File: src/rtl/interval_meter.sv
// interval_meter: counts the clock cycles between successive event marks and hands the result over a valid/ready pair.
// Define INTERVAL_METER_OVERRUN_EN to add the sticky 'overrun' output; the event mark input is named evt because event is a reserved word.
module interval_meter #(
  parameter int W = 8
) (
  input  logic         clock,
  input  logic         reset,
  input  logic         evt,
  input  logic         stop,
  input  logic         ready,
  output logic         busy,
  output logic [W-1:0] value,
  output logic         ovf,
  output logic         valid
`ifdef INTERVAL_METER_OVERRUN_EN
  ,
  output logic         overrun
`endif
);

  localparam logic [0:0]   IDLE    = 1'b0;
  localparam logic [0:0]   RUN     = 1'b1;
  localparam logic [W-1:0] CNT_MAX = {W{1'b1}};
  localparam logic [W-1:0] CNT_ONE = W'(1);

  logic [0:0]   state_r, state_s;
  logic [W-1:0] cnt_r, cnt_s;
  logic         sat_r, sat_s;
  logic         capture_s;
  logic         load_s;
  logic [W-1:0] value_r;
  logic         ovf_r;
  logic         valid_r;

  // Next-state for the measurement FSM; stop outranks any event.
  always_comb begin
    state_s   = state_r;
    cnt_s     = cnt_r;
    sat_s     = sat_r;
    capture_s = 1'b0;
    if (stop) begin
      state_s = IDLE;
      cnt_s   = '0;
      sat_s   = 1'b0;
    end else begin
      case (state_r)
        IDLE: begin
          if (evt) begin
            state_s = RUN;
            cnt_s   = CNT_ONE;
            sat_s   = 1'b0;
          end else begin
            state_s = IDLE;
          end
        end
        RUN: begin
          if (evt) begin
            capture_s = 1'b1;
            cnt_s     = CNT_ONE;
            sat_s     = 1'b0;
          end else if (cnt_r != CNT_MAX) begin
            cnt_s = cnt_r + CNT_ONE;
          end else begin
            sat_s = 1'b1;
          end
        end
        default: begin
          state_s = IDLE;
          cnt_s   = '0;
          sat_s   = 1'b0;
        end
      endcase
    end
  end

  // A capture only lands when the output slot is free or being emptied this edge.
  assign load_s = capture_s && (!valid_r || ready);

  // Measurement state and result holding registers.
  always_ff @(posedge clock or negedge reset) begin
    if (!reset) begin
      state_r <= IDLE;
      cnt_r   <= '0;
      sat_r   <= 1'b0;
      value_r <= '0;
      ovf_r   <= 1'b0;
      valid_r <= 1'b0;
    end else begin
      state_r <= state_s;
      cnt_r   <= cnt_s;
      sat_r   <= sat_s;
      if (load_s) begin
        value_r <= cnt_r;
        ovf_r   <= sat_r;
        valid_r <= 1'b1;
      end else if (valid_r && ready) begin
        valid_r <= 1'b0;
      end else begin
        valid_r <= valid_r;
      end
    end
  end

  assign busy  = state_r[0];
  assign value = value_r;
  assign ovf   = ovf_r;
  assign valid = valid_r;

`ifdef INTERVAL_METER_OVERRUN_EN
  logic drop_s;
  logic overrun_r;

  assign drop_s = capture_s && valid_r && !ready;

  // Sticky record of a result lost to a full output slot.
  always_ff @(posedge clock or negedge reset) begin
    if (!reset) begin
      overrun_r <= 1'b0;
    end else if (stop) begin
      overrun_r <= 1'b0;
    end else if (drop_s) begin
      overrun_r <= 1'b1;
    end else begin
      overrun_r <= overrun_r;
    end
  end

  assign overrun = overrun_r;
`endif

endmodule

File: config.mk
export PLATFORM = ihp-sg13g2
export DESIGN_NAME = interval_meter
export DESIGN_NICKNAME = d
export VERILOG_FILES = /design/src/rtl/interval_meter.sv
export SDC_FILE = /design/constraint.sdc
export NUM_CORES = 1
export LEC_CHECK = 0
export BUFFER_PORTS_ARGS = -buffer_cell sg13g2_buf_2
export CORE_AREA = 18 18 81 84
export CTS_CLUSTER_DIAMETER = 120
export CTS_CLUSTER_SIZE = 5
export DETAILED_ROUTE_END_ITERATION = 16
export DIE_AREA = 0 0 99 102
export SLEW_MARGIN = 20
export SYNTH_ARGS = -nofsm -noshare
export SYNTH_HDL_FRONTEND = slang
export SYNTH_SLANG_ARGS = --single-unit
File: constraint.sdc
create_clock -name clock -period 2.1 [get_ports clock]
set_input_delay 0.42 -clock clock [delete_from_list [all_inputs] [get_ports clock]]
set_output_delay 0.42 -clock clock [all_outputs]
set_load 0.1 [all_outputs]
File: ihp-sg13g2_excerpts/config.mk
# From ihp-sg13g2/config.mk (excerpt)
# The design's config.mk overrides what is set with ?=.
export DONT_USE_CELLS += \
sg13g2_lgcp_1 \
sg13g2_sighold \
sg13g2_slgcp_1 \
sg13g2_dfrbp_2
export IO_PLACER_V ?= Metal2
export IO_PLACER_H ?= Metal3
export CORE_MARGIN ?= 17.5
export PLACE_DENSITY ?= 0.65
export MIN_ROUTING_LAYER    ?= Metal2
export MAX_ROUTING_LAYER    ?= Metal5
File: ihp-sg13g2_excerpts/tech.lef
# From ihp-sg13g2/lef/sg13g2_tech.lef (excerpt)
LAYER Metal1
  TYPE ROUTING ;
  DIRECTION HORIZONTAL ;
  PITCH 0.42 ;
  WIDTH 0.16 ;
END Metal1
LAYER Metal2
  TYPE ROUTING ;
  DIRECTION VERTICAL ;
  PITCH 0.48 ;
  WIDTH 0.20 ;
END Metal2
LAYER Metal3
  TYPE ROUTING ;
  DIRECTION HORIZONTAL ;
  PITCH 0.42 ;
  WIDTH 0.20 ;
END Metal3
LAYER Metal4
  TYPE ROUTING ;
  DIRECTION VERTICAL ;
  PITCH 0.48 ;
  WIDTH 0.20 ;
END Metal4
LAYER Metal5
  TYPE ROUTING ;
  DIRECTION HORIZONTAL ;
  PITCH 0.42 ;
  WIDTH 0.20 ;
END Metal5
# From ihp-sg13g2/lef/sg13g2_stdcell.lef (excerpt)
SITE CoreSite
  CLASS CORE ;
  SIZE 0.48 BY 3.78 ;
END CoreSite
File: ihp-sg13g2_excerpts/setRC.tcl
# From ihp-sg13g2/setRC.tcl (excerpt)
# kohm/um and pF/um, for estimates until the routed wires are extracted.
set_layer_rc -layer Metal2 -resistance 2.53519E-03 -capacitance 1.69121E-04
set_layer_rc -layer Metal3 -resistance 1.54329E-03 -capacitance 1.82832E-04
set_layer_rc -layer Metal4 -resistance 6.31424E-04 -capacitance 1.66454E-04
set_layer_rc -layer Metal5 -resistance 6.84051E-04 -capacitance 8.57431E-05
set_wire_rc -signal -resistance 2.07259E-03 -capacitance 1.73072E-04
set_wire_rc -clock -resistance 2.48603E-03 -capacitance 1.44812E-04
File: ihp-sg13g2_excerpts/cells.lib
/* Parts of the Liberty data used for synthesis and timing (excerpt, values as in the source). It
   holds, for a selection of cell families, the type with the most total area after synthesis of run
   1. Some cells of the worst setup path after synthesis of run 1 are included. Delay tables are
   given for some arcs of that path, cut to the rows and columns near its slews and loads. Where
   several tables fit an arc's edges, the slowest sets its delay; tables that set no delay on this
   path are left out. The other tables are samples, cut to their first index points. Other cells,
   attributes and tables are omitted. */
/* ihp-sg13g2/lib/sg13g2_stdcell_typ_1p20V_25C.lib */
library (sg13g2_stdcell_typ_1p20V_25C) {
  delay_model : table_lookup;
  capacitive_load_unit (1,pf);
  leakage_power_unit : "1pW";
  time_unit : "1ns";
  voltage_unit : "1V";
  input_threshold_pct_fall : 50;
  input_threshold_pct_rise : 50;
  nom_temperature : 25;
  nom_voltage : 1.2;
  output_threshold_pct_fall : 50;
  output_threshold_pct_rise : 50;
  slew_lower_threshold_pct_fall : 20;
  slew_lower_threshold_pct_rise : 20;
  slew_upper_threshold_pct_fall : 80;
  slew_upper_threshold_pct_rise : 80;
  operating_conditions (sg13g2_stdcell_typ_1p20V_25C) {
    process : 1;
    temperature : 25;
    voltage : 1.2;
  }
  power_lut_template (POWER_7x7ds1) {
    variable_1 : input_transition_time;
    variable_2 : total_output_net_capacitance;
  }
  lu_table_template (TIMING_DELAY_7x7ds1) {
    variable_1 : input_net_transition;
    variable_2 : total_output_net_capacitance;
  }
  power_lut_template (passive_POWER_7x1ds1) {
    variable_1 : input_transition_time;
  }
  cell (sg13g2_a21oi_1) {
    area : 9.072;
    cell_leakage_power : 114.477;
    pin (Y) {
      direction : "output";
      function : "!((A1*A2)+B1)";
      max_capacitance : 0.3;
    }
    pin (A1) {
      direction : "input";
      capacitance : 0.00301392;
    }
    pin (A2) {
      direction : "input";
      capacitance : 0.00304949;
    }
    pin (B1) {
      direction : "input";
      capacitance : 0.00287829;
    }
  }
  cell (sg13g2_a21oi_2) {
    area : 14.5152;
    pin (Y) {
      direction : "output";
      function : "!((A1*A2)+B1)";
      max_capacitance : 0.6;
      timing () {
        related_pin : "B1";
        timing_sense : negative_unate;
        timing_type : combinational;
        when : "(A1 * !A2)";
        cell_rise (TIMING_DELAY_7x7ds1) {
          index_1 ("0.0966, 0.174");
          index_2 ("0.001, 0.0468");
          values ( \
            "0.0660543, 0.212434", \
            "0.0811689, 0.246335" \
          );
        }
      }
    }
    pin (A1) {
      direction : "input";
      capacitance : 0.00581304;
    }
    pin (A2) {
      direction : "input";
      capacitance : 0.00608028;
    }
    pin (B1) {
      direction : "input";
      capacitance : 0.00564011;
    }
  }
  cell (sg13g2_dfrbpq_1) {
    area : 48.9888;
    cell_leakage_power : 510.516;
    pin (Q) {
      direction : "output";
      function : "IQ";
      max_capacitance : 0.3;
      timing () {
        related_pin : "CLK";
        timing_sense : non_unate;
        timing_type : rising_edge;
        cell_rise (TIMING_DELAY_7x7ds1) {
          index_1 ("0.0186, 0.0966");
          index_2 ("0.0648, 0.108, 0.18");
          values ( \
            "0.336742, 0.456284, 0.655461", \
            "0.374646, 0.494267, 0.693571" \
          );
        }
      }
    }
    pin (CLK) {
      direction : "input";
      capacitance : 0.00276968;
      internal_power () {
        rise_power (passive_POWER_7x1ds1) {
          index_1 ("0.0186, 0.0966");
          values ( \
            "0.0110468, 0.0106605" \
          );
        }
      }
    }
    pin (D) {
      direction : "input";
      capacitance : 0.00141962;
    }
    pin (RESET_B) {
      direction : "input";
      capacitance : 0.00508666;
    }
    ff (IQ,IQN) {
      clear : "RESET_B'";
      clocked_on : "CLK";
      next_state : "D";
    }
  }
  cell (sg13g2_mux2_1) {
    area : 18.144;
    cell_leakage_power : 246.339;
    pin (X) {
      direction : "output";
      function : "(!S*A0)+(S*A1)";
      max_capacitance : 0.3;
      timing () {
        related_pin : "S";
        timing_sense : negative_unate;
        timing_type : combinational;
        when : "(A0 * !A1)";
        cell_fall (TIMING_DELAY_7x7ds1) {
          index_1 ("0.174, 0.3294");
          index_2 ("0.001, 0.0234");
          values ( \
            "0.193266, 0.259153", \
            "0.223782, 0.289763" \
          );
        }
      }
      internal_power () {
        related_pin : "S";
        rise_power (POWER_7x7ds1) {
          index_1 ("0.0186, 0.0966, 0.174");
          index_2 ("0.001, 0.0234, 0.039");
          values ( \
            "0.00907677, 0.00945737, 0.00948487", \
            "0.00898543, 0.00934673, 0.00940513", \
            "0.00895423, 0.00924473, 0.00930633" \
          );
        }
      }
    }
    pin (A0) {
      direction : "input";
      capacitance : 0.00278055;
    }
    pin (A1) {
      direction : "input";
      capacitance : 0.00288461;
    }
    pin (S) {
      direction : "input";
      capacitance : 0.00505031;
    }
  }
  cell (sg13g2_nand3b_1) {
    area : 12.7008;
    pin (Y) {
      direction : "output";
      function : "!(!A_N*B*C)";
      max_capacitance : 0.3;
      timing () {
        related_pin : "C";
        timing_sense : negative_unate;
        timing_type : combinational;
        cell_fall (TIMING_DELAY_7x7ds1) {
          index_1 ("0.3294, 0.6408, 1.263");
          index_2 ("0.001, 0.0234, 0.039");
          values ( \
            "0.125252, 0.297875, 0.3982", \
            "0.156048, 0.372453, 0.48493", \
            "0.194118, 0.488339, 0.623842" \
          );
        }
      }
    }
    pin (A_N) {
      direction : "input";
      capacitance : 0.00222256;
    }
    pin (B) {
      direction : "input";
      capacitance : 0.00297309;
    }
    pin (C) {
      direction : "input";
      capacitance : 0.00298984;
    }
  }
}
* The excerpt's cells in the synthesized netlist of run 1 *
instances and area
  library cell                   count  area of all instances (sq um)
  dfrbpq_1                       20     979.8
  mux2_1                         9      163.3
  a21oi_1                        6      54.4
  a21oi_2                        1      14.5
  nand3b_1                       1      12.7
  types not in the excerpt (17)  43     388.3
  all cells                      80     1613.0

* Worst setup path after synthesis of run 1, arc by arc *
No wires, ideal clock.

launch
  path type = flip-flop to flip-flop
  clock arrival at the launching flip-flop = 0.0000 ns

arc by arc
  library cell  pins      edges         input slew (ns)  fanout  output load (pF)  cell delay (ns)  arrival at the output (ns)
  dfrbpq_1      CLK -> Q  rise -> rise  0.0000           8       0.1199            0.4802           0.4802
  nand3b_1      C -> Y    rise -> fall  0.4903           2       0.0086            0.2076           0.6878
  a21oi_2       B1 -> Y   fall -> rise  0.1411           9       0.0459            0.2287           0.9165
  mux2_1        S -> X    rise -> fall  0.2409           1       0.0014            0.2077           1.1242

end of the path
  arrival time = 1.1242 ns
  required time = 1.9740 ns
  path slack = 0.8498 ns

==> results of run 1 <==
==> logic make-up (layout without fill, tap and decap cells) <==
logic type,Yosys count,after routing,share of synthesized area
compound gates,14,14,0.09111
buf+inv,10,31,0.03712
flops,20,20,0.6074
mux,9,9,0.1012
simple gates,27,27,0.1631
==> metal layers <==
metal	global-route usage	share of wire	vias to the layer above
Metal2	0.1063	0.56	286
Metal5	0	0	-
Metal3	0.06280	0.43	16
Metal1	-	-	340
Metal4	0	0.013	0
==> area by class of cell <==
class,count,area [sq um],area share
inverters,8,43.55,0.02419
multi-input cells,50,573.4,0.3185
clock buffers,5,45.36,0.02520
flip-flops and latches,20,979.8,0.5444
repair buffers,18,157.9,0.08770
==> cell usage in the layout (no fill, tap or decap) <==
| cell | synthesis | routed |
|---|---|---|
| dfrbpq_1 | 20 | 20 |
| buf_2 | 1 | 20 |
| mux2_1 | 9 | 9 |
| inv_1 | 8 | 8 |
| a21oi_1 | 6 | 6 |
| nor2_1 | 5 | 5 |
| o21ai_1 | 4 | 4 |
| nor3_1 | 4 | 4 |
| nand3_1 | 3 | 3 |
| nand2_1 | 3 | 3 |
| buf_1 | 1 | 3 |
| and4_1 | 2 | 2 |
| and3_1 | 2 | 2 |
| nand4_1 | 2 | 2 |
| and2_1 | 2 | 2 |
| a221oi_1 | 2 | 2 |
| nand3b_1 | 1 | 1 |
| a21oi_2 | 1 | 1 |
| or2_2 | 1 | 1 |
| a21o_1 | 1 | 1 |
| nor2b_1 | 1 | 1 |
| or4_1 | 1 | 1 |
==> stage by stage <==
step	cell area, sq um	util	setup WS [ns]
floorplan	1613	-	0.8498
global placement	1755	0.4376	0.8213
detailed placement	1755	0.4376	0.7779
CTS	1800	0.4489	0.9549
global route	1800	0.4489	0.8822
finish	1800	0.4489	0.9678
==> power by group <==
group,internal [mW],switching (mW)
Sequential,0.524,0.00616
Clock,0.0474,0.0775
Combinational,0.0151,0.0450
Total,0.587,0.129
==> state kept, by name, indices dropped and copies added, names as in the netlist <==
register / count
busy: 1
cnt_r: 8
ovf: 1
sat_r: 1
valid: 1
value: 8
==> worst paths after layout <==
kind / end / slack (ns) / depth (start not counted)
min in group asynchronous: cnt_r[2]$_DFFE_PN0P_ / 0.44 / 1
max in group asynchronous: busy$_DFF_PN0_ / 1.35 / 2
hold reg to reg: sat_r$_DFFE_PN0P_ / 0.31 / 2
setup reg to reg: value[1]$_DFFE_PN0P_ / 1.01 / 4
setup / recovery: busy / 0.97 / 1
hold / removal: sat_r$_DFFE_PN0P_ / 0.31 / 2
==> results.md, run 1 <==
* Vias in the first global route at 670
* # IOs at 16
* Hold-fix buffers, CTS at 0
* Post-synthesis cell count at 80
* Hold_sp: sat_r$_DFFE_PN0P_
* Post-synthesis cell type count at 22
* CP endpoint kind: output port
* Starting density of the core at 0.4023
* Hold Vio Cnt, Final at 0
* Antenna diodes at 0
* Die X at ~100 um
* Max Freq at between 0.8 and 0.9 GHz
* Syn_area_per_cell at 20.16 sq um
* Die H at 102 um
* Tap cell count at 0
* Yosys warning count at 1
* Critical path's top delay family: flip-flops
* Reg clk slew, reported paths at 0.06 ns
* Via count at approximately 640
* Tmin final at around 1.1 ns
* HP Class: reg -> reg
* Synth top cells by count: dfrbpq_1 (20), mux2_1 (9), inv_1 (8), a21oi_1 (6), nor2_1 (5)
* Worst-skew pair later-pin latency at 0.19 ns
* CTS sink cnt at 20
* Number of DRC markers in iteration 0 at 35
* P&R area growth vs syn at 11.59%
* TritonCTS clock tree: built
* Critical-path cell list: buf_2
* WS Path Type: reg -> out
* Leak Pwr at around 140 nW
* Pin count of the biggest net entering global routing at 9
* Bufs on Longest Clock Path at 2
* RePlAce Congestion at about 0.47
* Antenna violations before repair at 0
* Mapped cell area at approximately 1600 sq um
* Share of layout cells above drive strength 1 at 0.2178
* Setup crit start kind: flop
* Die area at approximately 10000 sq um
* P per Cell Area at just under 400 nW/um^2
* Metal3 Wirelength at about 1100 um
* Reg2reg start: busy$_DFF_PN0_
* I/O Buffers at 15
* Final Instance Count excl. Fillers at between 100 and 150
* GRT Overall Usage at 0.04120
* Top cell type by total area after synthesis: dfrbpq_1
* H-tree depth at 2
* Core ar. at approximately 4000 sq um
* WL Metal4 at about 34 um
* Max FO, Critical Path at 8
* Total buffers and inverters traversed by the critical path at 1
* Overall Power at between 0.7 and 0.8 mW
* Resize count post-CTS at 0
* Top cells by area, synth: dfrbpq_1 (61%), mux2_1 (10%), a21oi_1 (3.4%)
* FP Rows at 17
* Setup Viol. Count Final at 0
* Hold WS at 0.3067 ns
* Setup Fix Bufs, Post-CTS at 0
* Relative slew slack at 0.8922
* Post-DRT Antenna Nets at 0
* Outcome: finished clean
* DRC viols at 0
* First-pass GRT wire length at between 4000 and 5000 um
* Nets at ~110
* Final worst path period share at 0.5391
* CP max stage delay at roughly 0.27 ns
* Fin Setup TNS at 0 ns
* Num CTS Buffers at 5
* Max-cap violations at 0
* WL/cell at 26.18 um
* Seq cells post-synth at 20
* First drt pass iteration count at 4
* RSZ-0062 raised after global routing: no
* Synth Net Count at 85
* DRT Metal2 WL at roughly 1500 um
* Sequential-to-total area share from yosys stat at 0.6074
* Crit path DAT at 0.71 ns
* Fillcell total at between 200 and 250
* Placed Cells at 96
* Total congestion overflow at 0
* Vias/cell at around 6.4
* Top-area cell type share of the netlist area at 0.6074
* Worst path required time at 1.68 ns
* Most used DFF post-synth: dfrbpq_1
* Count leader, synth: dfrbpq_1
* Max-fanout violation count at 0
* CP Launch Point: busy$_DFF_PN0_
* Detailed Place HPWL at ~2000 um
* Final Max Slew Viols at 0
* Root buffer cell: buf_2
* Peak VDD IR at between 0.002 and 0.003 V
* Slowest stage cell, crit path: dfrbpq_1
* Drt total wl at between 2000 and 3000 um
* Slew of the pin with the lowest slew margin at around 0.27 ns
* Layout Skew at 0.005438 ns
Power figures use the tool's default switching activity.
==> inputs of run 2 (changes only) <==
--- a/config.mk
+++ b/config.mk
@@ -11,6 +11,7 @@
 export CTS_CLUSTER_SIZE = 5
 export DETAILED_ROUTE_END_ITERATION = 16
 export DIE_AREA = 0 0 99 102
+export PLACE_DENSITY = 0.65
 export SLEW_MARGIN = 20
 export SYNTH_ARGS = -nofsm -noshare
 export SYNTH_HDL_FRONTEND = slang
==> constraint.sdc (replaced) <==
create_clock -name clock -period 0.98 [get_ports clock]
set_input_delay 0.196 -clock clock [delete_from_list [all_inputs] [get_ports clock]]
set_output_delay 0.196 -clock clock [all_outputs]
set_load 0.1 [all_outputs]
==> run 2 against run 1 <==
  * Clock power rose by 150%
  * Hold slack got worse by 0.16 ns
  * Clock-buffer cell count rose by 3
  * Sequential share of layout area fell by 2.8 points
  * Non-clock buffer count increased by 8
  * Wire length decreased by 2.2%
  * Sequential power rose by 110%
  * Critical endpoint is now cnt_r[6]$_DFFE_PN0P_
==> results.md, run 2 (synthesized netlist as in run 1, its figures left out) <==
* Outcome: finished clean
* Crit path DAT at 0.95 ns (+0.24 ns)
* Placed Cells at 104 (+8.3%)
* Layout Skew at 0.005192 ns (-0.0002459 ns)
* Hold-fix buffers, CTS at 0 (unchanged)
* Multi-input combinational cell area at 573.4 sq um (unchanged)
* Num CTS Buffers at 5 (unchanged)
* DRT Metal2 WL at 1450 um (-2.0%)
* Pin count of the biggest net entering global routing at 9 (unchanged)
* Reg clk slew, reported paths at 0.06 ns (about the same)
* Post-DRT Antenna Nets at 0 (unchanged)
* Resize count post-CTS at 0 (unchanged)
* P&R area growth vs syn at 17.89%
* Vias in the first global route at 680 (+1.5%)
* GRT Overall Usage at 0.04078 (-0.0004172)
* Number of DRC markers in iteration 0 at 34 (-2.9%)
* Max-fanout violation count at 0 (unchanged)
* FP Rows at 17 (unchanged)
* Hold Vio Cnt, Final at 0 (unchanged)
* RePlAce Congestion at 0.4700 (-0.84%)
* Tmin final at around 0.87 ns
* Root buffer cell: buf_2
* WL Metal4 at 19 um (-44%)
* Final Instance Count excl. Fillers at 112 (+11%)
* Overall Power at 1.577 mW (+120%)
* Final Max Slew Viols at 0 (unchanged)
* Tap cell count at 0 (unchanged)
* Antenna violations before repair at 0 (unchanged)
* DRC viols at 0 (unchanged)
* Die X at 99 um (unchanged)
* Peak VDD IR at 0.002271 V (-17%)
* Leak Pwr at 139.3 nW (-3.5%)
* HP Class: in -> reg
* FF+latch area at 981.6 sq um (+0.19%)
* CP endpoint kind: flop
* R2R Setup Slk at 0.11 ns (-0.90 ns)
* RSZ-0062 raised after global routing: no
* Relative slew slack at 0.9134 (+0.02118)
* First-pass GRT wire length at 4305 um (+0.49%)
* TritonCTS clock tree: built
* Core ar. at 4010 sq um (unchanged)
* Fillcell total at 240 (-1.2%)
* Setup Viol. Count Final at 0 (unchanged)
* Bufs on Longest Clock Path at 2 (unchanged)
* H-tree depth at 2 (unchanged)
* Setup Fix Bufs, Post-CTS at 0 (unchanged)
* Worst-skew pair later-pin latency at 0.19 ns (about the same)
* Metal3 Wirelength at 1116 um (-1.1%)
* Antenna diodes at 0 (unchanged)
* Total congestion overflow at 0 (unchanged)
* First drt pass iteration count at 4 (unchanged)
* WL/cell at 23.09 um (-12%)
* Die area at 10100 sq um (unchanged)
* WS Path Type: reg -> reg
* Share of layout cells above drive strength 1 at 0.2321 (+0.01432)
* Worst path required time at 1.06 ns (-0.62 ns)
* # IOs at 16 (unchanged)
* Drt total wl at 2586 um (-2.2%)
* Final worst path period share at 0.8863
* Setup crit start kind: flop
* Slew of the pin with the lowest slew margin at 0.2172 ns (-0.05311 ns)
* Nets at 116 (+7.4%)
* I/O Buffers at 15 (unchanged)
* Starting density of the core at 0.4023 (unchanged)
* Via count at 636 (-0.93%)
* Commonest cells after routing, fill and taps aside: buf_2 (22), dfrbpq_1 (19), buf_1 (11)
* Max Freq at 1.151 GHz
* Vias/cell at 5.679 (-11%)
* CTS sink cnt at 20 (unchanged)
* P per Cell Area at 829.2 nW/um^2 (+110%)
* Max-cap violations at 0 (unchanged)
* Most common cell after layout, fill and taps aside: buf_2
* Detailed Place HPWL at 1948 um (-3.6%)
* Max FO, Critical Path at 5 (-3)
* Die H at 102 um (unchanged)
-- run 2: cell types whose count changed in the layout (fill, tap and decap cells not counted), sizes merged --
cell,delta
buf,+11
-- run 2: power by group --
| part | internal, mW | switching (mW) |
|---|---|---|
| Sequential | 1.12 | 0.0106 |
| Combinational | 0.0364 | 0.0982 |
| Clock | 0.136 | 0.172 |
| Total | 1.30 | 0.280 |
-- run 2: path summary, 6_finish.rpt --
check | from | end | cells after the start
setup / recovery | cnt_r[0]$_DFFE_PN0P_ | cnt_r[6]$_DFFE_PN0P_ | 4
hold / removal | stop | busy$_DFF_PN0_ | 2
setup reg to reg | cnt_r[0]$_DFFE_PN0P_ | cnt_r[6]$_DFFE_PN0P_ | 4
hold reg to reg | sat_r$_DFFE_PN0P_ | sat_r$_DFFE_PN0P_ | 2
max in group asynchronous | reset | cnt_r[0]$_DFFE_PN0P_ | 2
min in group asynchronous | reset | value[5]$_DFFE_PN0P_ | 1
-- run 2: stage by stage --
step	hold WS [ns]	TNS, ns	cell area (sq um)	setup WS (ns)	util
6_report	0.1468	0	1901	0.1114	0.4742
5_1_grt	0.1236	0	1901	0.05130	0.4742
4_1_cts	0.1360	0	1901	0.09937	0.4742
3_5_place_dp	0.2822	0	1834	0.04445	0.4575
3_3_place_gp	0.2795	0	1834	0.06286	0.4575
2_1_floorplan	0.2518	-0.6450	1615	-0.07167	-
-- run 2: cell type report --
| type | instances | area share |
|---|---|---|
| flip-flops and latches | 20 | 0.5162 |
| clock buffers | 8 | 0.03531 |
| repair buffers | 26 | 0.1240 |
| inverters | 8 | 0.02290 |
| multi-input cells | 50 | 0.3015 |
-- run 2: routing by layer --
metal | share of wire | global-route usage
Metal2 | 0.56 | 0.1034
Metal3 | 0.43 | 0.06355
Metal4 | 0.0073 | 0
Metal5 | 0 | 0
-- run 2: worst max-delay path, cell delays in order, from the launching register on --
cell	delay (ns)
dfrbpq_1	0.21
and4_1	0.23
buf_2	0.12
and4_1	0.16
nor3_1	0.04
==> inputs of run 3 (changes only) <==
--- a/config.mk
+++ b/config.mk
@@ -5,13 +5,14 @@
 export SDC_FILE = /design/constraint.sdc
 export NUM_CORES = 1
 export LEC_CHECK = 0
+export ABC_AREA = 1
 export BUFFER_PORTS_ARGS = -buffer_cell sg13g2_buf_2
 export CORE_AREA = 18 18 81 84
 export CTS_CLUSTER_DIAMETER = 120
 export CTS_CLUSTER_SIZE = 5
 export DETAILED_ROUTE_END_ITERATION = 16
 export DIE_AREA = 0 0 99 102
-export PLACE_DENSITY = 0.65
+export PLACE_DENSITY = 0.66
 export SLEW_MARGIN = 20
 export SYNTH_ARGS = -nofsm -noshare
 export SYNTH_HDL_FRONTEND = slang
==> run 3 against run 2 <==
  * The run now ends with setup timing unresolved
  * Sequential share of layout area is 0.97 points lower
  * Synthesized cell count is 25% higher
  * Total power is 0.79% higher
  * Via count is 19% higher
  * Core utilization is 1.1 points higher
  * Sequential power hardly changed
  * First-iteration DRC count is 62% higher
  * Critical path depth is 2 higher
  * Area after synthesis is 1.2% higher
  * Worst setup slack worse by 0.13 ns
  * Cell count is 20% higher
  * Critical path type unchanged
  * Largest cell class unchanged
  * Largest power group unchanged
==> results.md, run 3 <==
* First-pass GRT wire length at 4500 um (+4.5%)
* Num CTS Buffers at 5 (unchanged)
* Hold Vio Cnt, Final at 0 (unchanged)
* WL Metal4 at 79 um (+320%)
* Die area at 10100 sq um (unchanged)
* Tap cell count at 0 (unchanged)
* Syn_area_per_cell at 16.33 sq um (-19%)
* Via count at 759 (+19%)
* Seq cells post-synth at 20 (unchanged)
* Core ar. at 4010 sq um (unchanged)
* Max-cap violations at 0 (unchanged)
* RSZ-0062 raised after global routing: yes
* GRT Overall Usage at 0.04245 (+0.001669)
* Antenna diodes at 0 (unchanged)
* P&R area growth vs syn at 19.11%
* DRT Metal2 WL at 1575 um (+8.6%)
* Die X at 99 um (unchanged)
* Top cell type by total area after synthesis: dfrbpq_1
* Antenna violations before repair at 0 (unchanged)
* P per Cell Area at 817.1 nW/um^2 (-1.5%)
* Root buffer cell: buf_2
* Commonest cells after routing, fill and taps aside: nand2_1 (25), buf_2 (25), dfrbpq_1 (17)
* Final worst path period share at 1.020 (+0.1340)
* Starting density of the core at 0.4072 (+0.004977)
* Failing checks: setup timing
* Leak Pwr at 136.1 nW (-2.3%)
* Top cells by area, synth: dfrbpq_1 (60%), nand2_1 (12%), nand3_1 (8.3%)
* WS Path Type: reg -> reg
* Share of layout cells above drive strength 1 at 0.2612 (+0.02905)
* Drt total wl at 2880 um (+11%)
* Post-DRT Antenna Nets at 0 (unchanged)
* Max Freq at 1.000 GHz (-13%)
* Relative slew slack at 0.9131 (about the same)
* Worst path required time at 1.05 ns (about the same)
* FP Rows at 17 (unchanged)
* Fillcell total at 245 (+2.1%)
* Sequential-to-total area share from yosys stat at 0.6000 (-0.007424)
* Hold-fix buffers, CTS at 0 (unchanged)
* Synth top cells by count: nand2_1 (27), dfrbpq_1 (20), nand3_1 (15), inv_1 (12), o21ai_1 (9)
* Final Max Slew Viols at 0 (unchanged)
* RePlAce Congestion at 0.4513 (-4.0%)
* Worst-skew pair later-pin latency at 0.20 ns (about the same)
* H-tree depth at 2 (unchanged)
* CP endpoint kind: flop
* Metal3 Wirelength at 1224 um (+9.7%)
* Outcome: finished, violations left
* Layout Skew at 0.01281 ns (+0.007615 ns)
* PnR worst setup slack at -0.01994 ns (-0.1313 ns)
* Total congestion overflow at 0 (unchanged)
* Die H at 102 um (unchanged)
* Bufs on Longest Clock Path at 2 (unchanged)
* DRC viols at 0 (unchanged)
* Synth Net Count at 105 (+24%)
* Post-DP Area at 1853 sq um (+0.99%)
* Max FO, Critical Path at 8 (+3)
* Max-fanout violation count at 0 (unchanged)
* Vias/cell at 5.664 (-0.25%)
* # IOs at 16 (unchanged)
* Most used DFF post-synth: dfrbpq_1
* Pin count of the biggest net entering global routing at 9 (unchanged)
* Tmin final at 0.9999 ns (+0.1313 ns)
* Yosys warning count at 1 (unchanged)
* I/O Buffers at 15 (unchanged)
* Final Cell Area at 1945 sq um (+2.3%)
* Count leader, synth: nand2_1
* WL/cell at 21.49 um (-6.9%)
* Peak VDD IR at 0.003487 V (+54%)
* Top-area cell type share of the netlist area at 0.6000 (-0.007424)
* Number of DRC markers in iteration 0 at 55 (+62%)
* HP Class: in -> reg
* Slew of the pin with the lowest slew margin at 0.2179 ns (+0.0007694 ns)
* Setup Viol. Count Final at 3 (+3)
* Mapped cell area at 1633 sq um (+1.2%)
* Detailed Place HPWL at 2062 um (+5.8%)
* Fin Setup TNS at -0.04070 ns (-0.04070 ns)
* CTS sink cnt at 20 (unchanged)
* Nets at 139 (+20%)
* TritonCTS clock tree: built
* Vias in the first global route at 741 (+9.0%)
* Crit path DAT at 1.07 ns (+0.12 ns)
* Post-synthesis cell type count at 14 (-36%)
* First drt pass iteration count at 4 (unchanged)
* Reg clk slew, reported paths at 0.07 ns (about the same)
* Post-synthesis cell count at 100 (+25%)
* Setup crit start kind: flop
run 3: cell types whose count changed after synthesis, moves of 2 or more:
cell / delta
a21oi_1: -3
a221oi_1: -2
and2_1: -2
and3_1: -2
and4_1: -2
inv_1: +4
mux2_1: -7
nand2_1: +24
nand2_2: +2
nand3_1: +12
nor3_1: -4
o21ai_1: +5
run 3: where the power goes:
group / total [mW] / internal [mW] / switching (mW)
Combinational: 0.155 / 0.0357 / 0.120
Sequential: 1.14 / 1.13 / 0.00921
Clock: 0.297 / 0.124 / 0.172
Total: 1.59 / 1.29 / 0.301
run 3: worst max-delay path, cell delays in order, from the launching register on:
cell and delay [ns]:
dfrbpq_2 0.21, nand3_1 0.11, nor3_2 0.12, nand4_1 0.15, nand2_2 0.14, nand3_1 0.11
nand2_2 0.05
run 3: timing repair:
item	CTS	global route
pin swaps	0	6
setup buffers	1	3
gates resized for setup	0	4
setup endpoints to repair	1	8
run 3: worst paths after layout:
| path | endpoint | cells after the start | slack, ns | start |
|---|---|---|---|---|
| min in group asynchronous | cnt_r[4]$_DFFE_PN0P_ | 1 | 0.22 | reset |
| setup reg to reg | cnt_r[0]$_DFFE_PN0P_ | 6 | -0.02 | cnt_r[2]$_DFFE_PN0P_ |
| hold reg to reg | value[2]$_DFFE_PN0P_ | 2 | 0.29 | value[2]$_DFFE_PN0P_ |
| hold / removal | busy$_DFF_PN0_ | 2 | 0.14 | stop |
| max in group asynchronous | value[0]$_DFFE_PN0P_ | 2 | 0.54 | reset |
| setup / recovery | cnt_r[0]$_DFFE_PN0P_ | 6 | -0.02 | cnt_r[2]$_DFFE_PN0P_ |
run 3: routing by layer:
metal   part of all wire  track usage  vias to the layer above
Metal1                 -            -                      406
Metal2              0.55       0.1081                      340
Metal3              0.43      0.06577                       13
Metal4             0.027            0                        0
Metal5                 0            0                        -
run 3: final cells by class:
type	instances	area, sq um	share of cell area
clock buffer	7	59.88	0.03078
sequential	20	985.2	0.5065
multi-input combinational	65	571.5	0.2938
inverter	12	67.13	0.03451
timing repair buffer	30	261.3	0.1343
run 3: cell families after synthesis:
group                  Yosys count  share of synthesized area
muxes                            2                    0.02222
DFF                             20                     0.6000
buffers and inverters           15                    0.05444
AOI/OAI and AO/OA               12                    0.06667
and+or+nand+nor                 51                     0.2567
run 3: stage by stage:
stage | power (mW) | util | worst slack (ns) | hold slack, ns | cells
2_1_floorplan | 1.260 | - | 0.006631 | 0.2487 | 100
3_3_place_gp | 1.307 | 0.4620 | 0.06029 | 0.2769 | 124
3_5_place_dp | 1.309 | 0.4620 | 0.03925 | 0.2797 | 124
4_1_cts | 1.603 | 0.4787 | 0.0006379 | 0.1251 | 132
5_1_grt | 1.649 | 0.4851 | -0.1143 | 0.1033 | 134
6_report | 1.589 | 0.4851 | -0.01994 | 0.1372 | 134
